<file path="config.mk">
export PLATFORM = asap7
export DESIGN_NAME = uart_tx_buffered
export DESIGN_NICKNAME = d
export VERILOG_FILES = /design/src/rtl/uart_tx_buffered_pkg.sv /design/src/rtl/uart_tx_buffered_sync_fifo.sv /design/src/rtl/uart_tx_buffered.sv
export SDC_FILE = /design/constraint.sdc
export NUM_CORES = 1
export LEC_CHECK = 0
export BUFFER_PORTS_ARGS = -buffer_cell BUFx4_ASAP7_75t_R
export CAP_MARGIN = 20
export CELL_PAD_IN_SITES_DETAIL_PLACEMENT = 1
export CELL_PAD_IN_SITES_GLOBAL_PLACEMENT = 1
export CORE_ASPECT_RATIO = 1.25
export CORE_MARGIN = 1
export CORE_UTILIZATION = 29
export CORNER = BC
export DETAILED_ROUTE_END_ITERATION = 10
export PLACE_DENSITY = 0.63
export SYNTH_ARGS = -nofsm -noshare
export SYNTH_HDL_FRONTEND = slang
export SYNTH_SLANG_ARGS = --single-unit
export TNS_END_PERCENT = 1
</file>
<file path="constraint.sdc">
# times in ps, capacitances in fF
create_clock -name clk -period 430 [get_ports clk]
set_input_delay 43 -clock clk [delete_from_list [all_inputs] [get_ports clk]]
set_output_delay 43 -clock clk [all_outputs]
set_load 5 [all_outputs]
</file>
<file path="src/rtl/uart_tx_buffered_pkg.sv">
// Shared definitions for the buffered UART transmitter: parity modes, FSM states
// and the parity helper.
package uart_tx_buffered_pkg;

    localparam int PAR_NONE = 0;
    localparam int PAR_ODD  = 1;
    localparam int PAR_EVEN = 2;

    typedef enum logic [2:0] {
        ST_IDLE,
        ST_START,
        ST_DATA,
        ST_PARITY,
        ST_STOP
    } state_t;

    // Payload is zero-extended to 8 bits by the caller; zero padding leaves XOR unchanged.
    function automatic logic parity_bit(input int mode, input logic [7:0] data);
        return (mode == PAR_ODD) ? ~^data : ^data;
    endfunction

endpackage

</file>
<file path="src/rtl/uart_tx_buffered_sync_fifo.sv">
// Synchronous FIFO with first-word-fall-through head and occupancy count.
// Writes when full and reads when empty are ignored.
module sync_fifo #(
    parameter int WIDTH = 8,
    parameter int DEPTH = 16
) (
    input  logic                     clk,
    input  logic                     rstn,
    input  logic                     wr_en,
    input  logic [WIDTH-1:0]         wr_data,
    input  logic                     rd_en,
    output logic [WIDTH-1:0]         rd_data,
    output logic                     full,
    output logic                     empty,
    output logic [$clog2(DEPTH):0]   level
);

    localparam int AW = $clog2(DEPTH);

    logic [WIDTH-1:0] mem [DEPTH];
    logic [AW-1:0]    wptr;
    logic [AW-1:0]    rptr;
    logic             do_wr;
    logic             do_rd;

    assign full    = (level == (AW+1)'(DEPTH));
    assign empty   = (level == '0);
    assign do_wr   = wr_en & ~full;
    assign do_rd   = rd_en & ~empty;
    assign rd_data = mem[rptr];

    always_ff @(posedge clk) begin
        if (do_wr) mem[wptr] <= wr_data;
    end

    always_ff @(posedge clk or negedge rstn) begin
        if (!rstn) begin
            wptr  <= '0;
            rptr  <= '0;
            level <= '0;
        end else begin
            if (do_wr) wptr <= wptr + AW'(1);
            if (do_rd) rptr <= rptr + AW'(1);
            case ({do_wr, do_rd})
                2'b10:   level <= level + (AW+1)'(1);
                2'b01:   level <= level - (AW+1)'(1);
                default: level <= level;
            endcase
        end
    end

endmodule

</file>
<file path="src/rtl/uart_tx_buffered.sv">
// UART transmitter fed by a FIFO; queued words go out as back-to-back frames.
//   state     | meaning
//   ST_IDLE   | line high, waiting for a buffered word
//   ST_START  | start bit (0)
//   ST_DATA   | DATA_BITS payload bits, LSB first
//   ST_PARITY | parity bit (only when PARITY != none)
//   ST_STOP   | STOP_BITS stop bits (1); pops the next word on the last one
module uart_tx_buffered
    import uart_tx_buffered_pkg::*;
#(
    parameter int CLOCK      = 100000000,
    parameter int BAUD       = 9600,
    parameter int DATA_BITS  = 8,
    parameter int PARITY     = 0,
    parameter int STOP_BITS  = 1,
    parameter int FIFO_DEPTH = 16
) (
    input  logic                          clk,
    input  logic                          rstn,
    input  logic [DATA_BITS-1:0]          s_data,
    input  logic                          s_valid,
    output logic                          s_ready,
    output logic                          tx,
    output logic                          busy,
    output logic [$clog2(FIFO_DEPTH):0]   fifo_level
);

    localparam int CLKS_PER_BIT = CLOCK / BAUD;
    localparam int DIV_W        = $clog2(CLKS_PER_BIT);
    localparam logic [DIV_W-1:0] DIV_LAST = DIV_W'(CLKS_PER_BIT - 1);

    state_t               state;
    logic [DIV_W-1:0]     div;
    logic [3:0]           bit_cnt;
    logic [DATA_BITS-1:0] shreg;
    logic                 par;
    logic [DATA_BITS-1:0] head;
    logic                 fifo_full;
    logic                 fifo_empty;
    logic                 push;
    logic                 pop;
    logic                 bit_end;
    logic                 last_stop;

    assign s_ready   = rstn & ~fifo_full;
    assign push      = s_valid & s_ready;
    assign bit_end   = (div == DIV_LAST);
    assign last_stop = (state == ST_STOP) && bit_end && (bit_cnt == 4'(STOP_BITS - 1));
    assign pop       = ~fifo_empty && ((state == ST_IDLE) || last_stop);
    assign busy      = (state != ST_IDLE) | ~fifo_empty;

    sync_fifo #(
        .WIDTH (DATA_BITS),
        .DEPTH (FIFO_DEPTH)
    ) u_fifo (
        .clk     (clk),
        .rstn    (rstn),
        .wr_en   (push),
        .wr_data (s_data),
        .rd_en   (pop),
        .rd_data (head),
        .full    (fifo_full),
        .empty   (fifo_empty),
        .level   (fifo_level)
    );

    always_ff @(posedge clk or negedge rstn) begin
        if (!rstn) begin
            state   <= ST_IDLE;
            div     <= '0;
            bit_cnt <= '0;
            shreg   <= '0;
            par     <= 1'b0;
            tx      <= 1'b1;
        end else if (pop) begin
            // Word is latched here; the FIFO head is never re-read mid-frame.
            state   <= ST_START;
            div     <= '0;
            bit_cnt <= '0;
            shreg   <= head;
            par     <= parity_bit(PARITY, 8'(head));
            tx      <= 1'b0;
        end else if (state != ST_IDLE) begin
            if (!bit_end) begin
                div <= div + DIV_W'(1);
            end else begin
                div <= '0;
                case (state)
                    ST_START: begin
                        tx      <= shreg[0];
                        shreg   <= shreg >> 1;
                        bit_cnt <= '0;
                        state   <= ST_DATA;
                    end
                    ST_DATA: begin
                        if (bit_cnt == 4'(DATA_BITS - 1)) begin
                            bit_cnt <= '0;
                            if (PARITY != PAR_NONE) begin
                                tx    <= par;
                                state <= ST_PARITY;
                            end else begin
                                tx    <= 1'b1;
                                state <= ST_STOP;
                            end
                        end else begin
                            tx      <= shreg[0];
                            shreg   <= shreg >> 1;
                            bit_cnt <= bit_cnt + 4'd1;
                        end
                    end
                    ST_PARITY: begin
                        tx      <= 1'b1;
                        bit_cnt <= '0;
                        state   <= ST_STOP;
                    end
                    ST_STOP: begin
                        if (last_stop) begin
                            tx    <= 1'b1;
                            state <= ST_IDLE;
                        end else begin
                            bit_cnt <= bit_cnt + 4'd1;
                        end
                    end
                    default: begin
                        tx    <= 1'b1;
                        state <= ST_IDLE;
                    end
                endcase
            end
        end
    end

endmodule

</file>
==> out/metrics.csv, run 1 <==
stage;metric;value;unit
power_and_ir_drop;p_sw;0.000773;W
power_and_ir_drop;p_leak;79.6;nW
global_route;grt_pass1_vias;7300;
clock_tree;clock-sinks;171;
clock_tree;worstSkewPairLatency;62;ps
power_and_ir_drop;clkPwrFrac;28.5;%
detailed_routing;vias;7669;
setup_path;required;480;ps
sta;max_slew_margin;44.0;%
sta;setup_viol;0;
final_layout;syn_to_final_growth;10.1;%
power_and_ir_drop;switching_share;28.1;%
die;io_pins;19;
logic_synthesis;synthArstFlopShare;25.1;%
logic_synthesis;syn_inst;927;
logic_synthesis;synth_top_flop_cell;DFFHQNx1;
setup_path;startpoint_type;flip-flop;
die;die_w;20.3;µm
setup_path;r2r-start;u_fifo.level[3];
clock_tree;cts.clk_slew.worst_paths;12;ps
placed_design;portBuffers;18;
clock_tree;numCtsBuffers;17;
power_and_ir_drop;p_comb_share;27.1;%
detailed_routing;firstDrtPassIters;2;
final_layout;drive_gt1_share;21.6;%
run;maxCapViolCount;0;
detailed_routing;wl_m2;1.02;mm
detailed_routing;wl_m3;1.31;mm
die;die_h;24.9;µm
sta;fin_setup_tns;0;ps
die;row_count;84;
power_and_ir_drop;power.density;20600;mW/mm²
detailed_routing;vias_per_cell;6.79;
die;initial_core_util;29.3;%
clock_tree;tritoncts;done;
logic_synthesis;syn_avg_cell_area;0.131;µm²
final_layout;final_util;32.3;%
logic_synthesis;yosysWarnings;1;
clock_tree;h-tree-depth;4;
detailed_routing;drtAntennaViolNets;0;
die;core_area;414;µm²
run_status;status;finished clean;
logic_synthesis;synth_area;121;µm²
clock_tree;clockBufferDepth;2;
sta;tightestPinTransition;179;ps
sta;fmax;2.82;GHz
global_route;grt-ovfl-total;0;
worst_hold_path;hold_class;in -> async;
setup_path;reg2reg_depth;11;
sta;min_period_over_period;82.5;%
global_route;grt_usage;6.12;%
global_route;grt_pass1_wl;3.87;mm
setup_path;critical_path_class;reg -> reg;
sta;rsz0062_at_grt;false;
detailed_routing;wire_per_inst;2.17;µm
power_and_ir_drop;p_int;0.00198;W
detailed_routing;drt_iter0_drc;127;
setup_path;r2r-end;u_fifo.level[3];
global_route;grt_max_degree;64;
clock_tree;postCtsSetupBuffers;0;
final_layout;diodes;0;
setup_path;cp.arrival;404;ps
sta;hold_viol;0;
power_and_ir_drop;power.sequential.fraction;44.4;%
final_layout;fin_cells;1129;
setup_path;rrSetupSlack;75;ps
logic_synthesis;synth-seq-area-share;44.2;%
clock_tree;root_buffer;BUFx8;
placed_design;place_hpwl;1.63;mm
placed_design;gp_congestion;0.538;
placed_design;dp.cells;1097;
detailed_routing;routed-wl-m4;92;µm
sta;clock_skew;7.26;ps
final_layout;nNetsFinal;962;
setup_path;crit_path_end_kind;flip-flop;
sta;layout_min_cycle_time;355;ps
setup_path;critical_path_peak_fanout;8;
detailed_routing;drcViolationCount;0;
sta;finalMaxSlewViolations;0;
power_and_ir_drop;irDropWorstVdd;0.00503;V
detailed_routing;wirelength;2.45;mm
die;die_area;505;µm²
logic_synthesis;ys_seq_elements;171;
logic_synthesis;yosys.cell_types.count;40;
[cells by family after synthesis]
logic type / share of synthesized area, %
compound gates: 22.8
xor+xnor: 1.61
fa+ha+maj: 0.336
buf+inv: 7.14
flops: 44.2
other cells: 0.0360
simple gates: 23.9
[layout by cell type (no fill, tap or decap), types with 28 or more instances in the layout]
cell	synthesis	final
AO21x1	139	139
OA211x2	49	49
TIEHIx1	1	43
NOR2x1	113	113
INVx1	84	85
DFFHQNx1	128	128
DFFASRHQNx1	43	43
AND3x1	36	36
NAND2x1	84	84
OA21x2	44	44
AND2x2	28	28
[flip-flops by register name (all words and copies together) (netlist names)]
| register | count |
|---|---|
| bit_cnt | 4 |
| div | 14 |
| shreg | 8 |
| state | 3 |
| tx | 1 |
| u_fifo.level | 5 |
| u_fifo.mem | 128 |
| u_fifo.rptr | 4 |
| u_fifo.wptr | 4 |
[final cells by class]
| type | instances | area [µm²] |
|---|---|---|
| clock buffers | 25 | 7.58 |
| clock inverters | 6 | 0.496 |
| fillers | 2187 | 280 |
| inverters | 85 | 3.73 |
| multi-input cells | 607 | 59.1 |
| flip-flops and latches | 171 | 53.6 |
| well taps | 168 | 4.90 |
| tie cells | 43 | 1.88 |
| repair buffers | 24 | 2.41 |
[through the flow]
stage	power, W	hold slack (ps)	cell area, µm²	setup slack [ps]
2_1_floorplan	0.00191	17.2	123	108
3_3_place_gp	0.00198	40.7	126	82.6
3_5_place_dp	0.00198	40.9	126	76.3
4_1_cts	0.00277	9.10	134	75.0
5_1_grt	0.00284	9.99	134	61.0
6_report	0.00275	9.89	134	75.4
[worst max path at each step]
stage / end / start / slack, ps
after global routing: u_fifo.level[3] / u_fifo.level[3] / 61
after CTS: u_fifo.level[3] / u_fifo.level[3] / 75
after global placement: u_fifo.level[3] / u_fifo.level[3] / 83
final: u_fifo.level[3] / u_fifo.level[3] / 75
after detailed placement: u_fifo.level[3] / u_fifo.level[3] / 76
after floorplan: u_fifo.level[3] / u_fifo.level[3] / 108
[synthesized netlist by cell type, types with 2 or more instances]
cell type | n | area share [%]
INVx1 | 84 | 3.0
AND3x1 | 36 | 2.6
FAx1 | 2 | 0.34
DFFASRHQNx1 | 43 | 13
AOI21x1 | 7 | 0.67
BUFx3 | 9 | 0.65
OR4x1 | 5 | 0.42
AND4x1 | 4 | 0.34
OR5x1 | 7 | 0.67
NOR2x1 | 113 | 8.1
NAND2x1 | 84 | 6.1
AND2x2 | 28 | 2.0
AO21x1 | 139 | 10
AOI22x1 | 4 | 0.48
BUFx6f | 3 | 0.36
XNOR2x1 | 2 | 0.29
AO221x1 | 7 | 0.84
OA21x2 | 44 | 3.7
XOR2x2 | 2 | 0.26
DFFHQNx1 | 128 | 31
OR2x2 | 15 | 1.1
OR3x1 | 21 | 1.5
XNOR2x2 | 8 | 1.1
OA211x2 | 49 | 4.7
OAI21x1 | 13 | 1.2
AO32x1 | 4 | 0.38
AO211x2 | 2 | 0.38
BUFx2 | 51 | 3.1
NOR3x1 | 2 | 0.26
[power groups by stage]
stage               Sequential (W)  Combinational [W]  Clock, W
floorplan                  0.00121           0.000693         0
global placement           0.00124           0.000739         0
CTS                        0.00122           0.000751  0.000793
global route               0.00124           0.000788  0.000811
detailed placement         0.00124           0.000746         0
finish                     0.00122           0.000746  0.000783
[critical path: stages (launching register included)]
cell	delay, ps
DFFASRHQNx1	54
AND5x2	36
OR5x1	33
OR4x1	45
AOI21x1	37
FAx1	27
INVx1	18
FAx1	20
INVx1	11
AND3x1	18
AO32x1	20
XNOR2x2	22
[per-layer routing]
layer	vias up	global-route usage, %	share of wire (%)
M7	-	0	0
M6	0	0	0
M5	2	1.19	1.3
M4	25	1.38	3.8
M3	196	13.4	53
M2	4351	13.5	42
M1	3095	-	-
[what timing repair did]
item | in CTS | in global routing
endpoints found under the hold margin | 9 | 0
hold buffers | 1 | 0
resized for setup | 0 | 0
Note: power is estimated with default switching activity, not from simulation.
==> run 2, diff against run 1 <==
PLACE_DENSITY = 0.65   (was 0.63)
clock period = 300 ps   (was 430 ps; I/O delays follow)
==> out/metrics.csv, run 2 (synthesized netlist as in run 1, its figures left out) <==
stage;metric;value;unit
setup_path;slowest_stage;DFFASRHQNx1;
die;die_area;505;µm²
final_layout;largest_reg_flops;128;
placed_design;dp_slack;16.6;ps
global_route;grt_pass1_wl;3.84;mm
setup_path;cpPeakStageDelay;44;ps
clock_tree;numCtsBuffers;17;
setup_path;r2r-end;u_fifo.level[3];
setup_path;cp.arrival;331;ps
final_layout;layout.cells.most_common;AO21x1;
global_route;grt-ovfl-total;0;
run;maxCapViolCount;0;
clock_tree;cts_resized;0;
setup_path;reg2reg_depth;11;
detailed_routing;drcViolationCount;0;
setup_path;critical_path_peak_fanout;3;
power_and_ir_drop;p_total;0.00390;W
detailed_routing;drtAntennaViolNets;0;
global_route;grt_pass1_vias;7266;
sta;min_period_over_period;95.8;%
final_layout;final_cell_mix;AO21x1 (139), DFFHQNx1 (128), NOR2x1 (113);
setup_path;crit_path_end_kind;flip-flop;
sta;hold_viol;0;
die;die_w;20.3;µm
clock_tree;tritoncts;done;
die;io_pins;19;
clock_tree;postCtsSetupBuffers;0;
sta;fmax;3.48;GHz
setup_path;path_cells;AND5x2 > OR5x1 > OR4x1 > AOI21x1 > FAx1 > INVx1 > FAx1 > INVx1 > AND3x1 > AO32x1 > XNOR2x2;
die;die_h;24.9;µm
power_and_ir_drop;p_leak;82.7;nW
setup_path;critical_path_class;reg -> reg;
detailed_routing;wire_per_inst;2.13;µm
placed_design;portBuffers;18;
global_route;grt_usage;6.07;%
detailed_routing;drt_iter0_drc;198;
clock_tree;root_buffer;BUFx8;
die;row_count;84;
die;core_area;414;µm²
sta;setup_viol;0;
detailed_routing;wirelength;2.48;mm
detailed_routing;firstDrtPassIters;4;
worst_hold_path;hold_class;in -> async;
final_layout;drive_gt1_share;24.4;%
detailed_routing;wl_m2;1.02;mm
clock_tree;cts.clk_slew.worst_paths;12;ps
final_layout;diodes;0;
placed_design;place_hpwl;1.70;mm
detailed_routing;vias_per_cell;6.75;
clock_tree;worstSkewPairLatency;61;ps
detailed_routing;wl_m3;1.33;mm
final_layout;nNetsFinal;995;
run_status;status;finished clean;
final_layout;reg_top3;u_fifo.mem (128), div (14), shreg (8);
sta;hold_ws;2.41;ps
clock_tree;clockBufferDepth;2;
setup_path;r2r-start;u_fifo.level[4];
clock_tree;clock-sinks;171;
sta;max_slew_margin;63.3;%
clock_tree;cts_hold_buf;8;
final_layout;syn_to_final_growth;12.1;%
sta;finalMaxSlewViolations;0;
setup_path;startpoint_type;flip-flop;
die;initial_core_util;29.3;%
clock_tree;h-tree-depth;4;
final_layout;fin_cells;1163;
setup_path;rrSetupSlack;13;ps
sta;setup_slack;12.7;ps
placed_design;gp_congestion;0.516;
setup_path;required;344;ps
sta;clock_skew;6.13;ps
setup_path;crit_path_start;u_fifo.level[4];
detailed_routing;routed-wl-m4;94;µm
final_layout;top_register;u_fifo.mem;
power_and_ir_drop;irDropWorstVdd;0.00730;V
sta;tightestPinTransition;117;ps
setup_path;crit_path_end;u_fifo.level[3];
sta;layout_min_cycle_time;287;ps
detailed_routing;vias;7852;
placed_design;dp.cells;1123;
sta;rsz0062_at_grt;false;
power_and_ir_drop;power.density;28700;mW/mm²
global_route;grt_max_degree;49;
run 2: cell count changes in the layout (fill, tap and decap cells not counted), sizes merged:
| cell | previous run | this run |
|---|---|---|
| BUF | 49 | 86 |
| INV | 91 | 88 |
run 2: stage by stage:
step,util [%],area (µm²),TNS (ps)
6_report,32.9,136,0
5_1_grt,32.9,136,0
2_1_floorplan,-,123,-18.4
4_1_cts,32.9,136,0
3_3_place_gp,30.9,128,0
3_5_place_dp,30.9,128,0
run 2: per-layer routing:
| layer | vias to the layer above | global-route usage [%] | share of wire [%] |
|---|---|---|---|
| M7 | - | 0 | 0 |
| M6 | 0 | 0 | 0 |
| M5 | 0 | 1.33 | 1.4 |
| M4 | 21 | 1.12 | 3.8 |
| M3 | 198 | 13.3 | 54 |
| M2 | 4473 | 13.5 | 41 |
| M1 | 3160 | - | - |
run 2: worst max-delay path, delay by kind of cell (launching register included):
family	cells	cell delay, ps
buf+inv	2	28
xor+xnor	1	22
simple gates	4	104
fa+ha+maj	2	36
compound gates	2	36
flops	1	44
run 2: worst min-delay path by stage:
stage                     startpoint         end  slack, ps  cells past startpoint
after global placement    bit_cnt[3]  bit_cnt[3]         40                      1
final                           rstn    state[2]          2                      2
after detailed placement  bit_cnt[3]  bit_cnt[3]         41                      1
after CTS                       rstn  bit_cnt[1]          2                      2
after floorplan                 rstn          tx          4                      0
after global routing            rstn    state[2]          4                      2
run 2: power breakdown:
group	internal, W	switching (W)	total [W]
registers	0.00146	0.000284	0.00174
logic	0.000651	0.000448	0.00110
clock network	0.000694	0.000365	0.00106
total	0.00280	0.00110	0.00390
run 2: final cells by class:
type	count	area, µm²
multi-input cells	607	59.1
tie cells	43	1.88
repair buffers	57	5.25
clock inverters	3	0.219
fillers	2246	278
flip-flops and latches	171	53.6
clock buffers	29	7.41
inverters	85	3.73
well taps	168	4.90
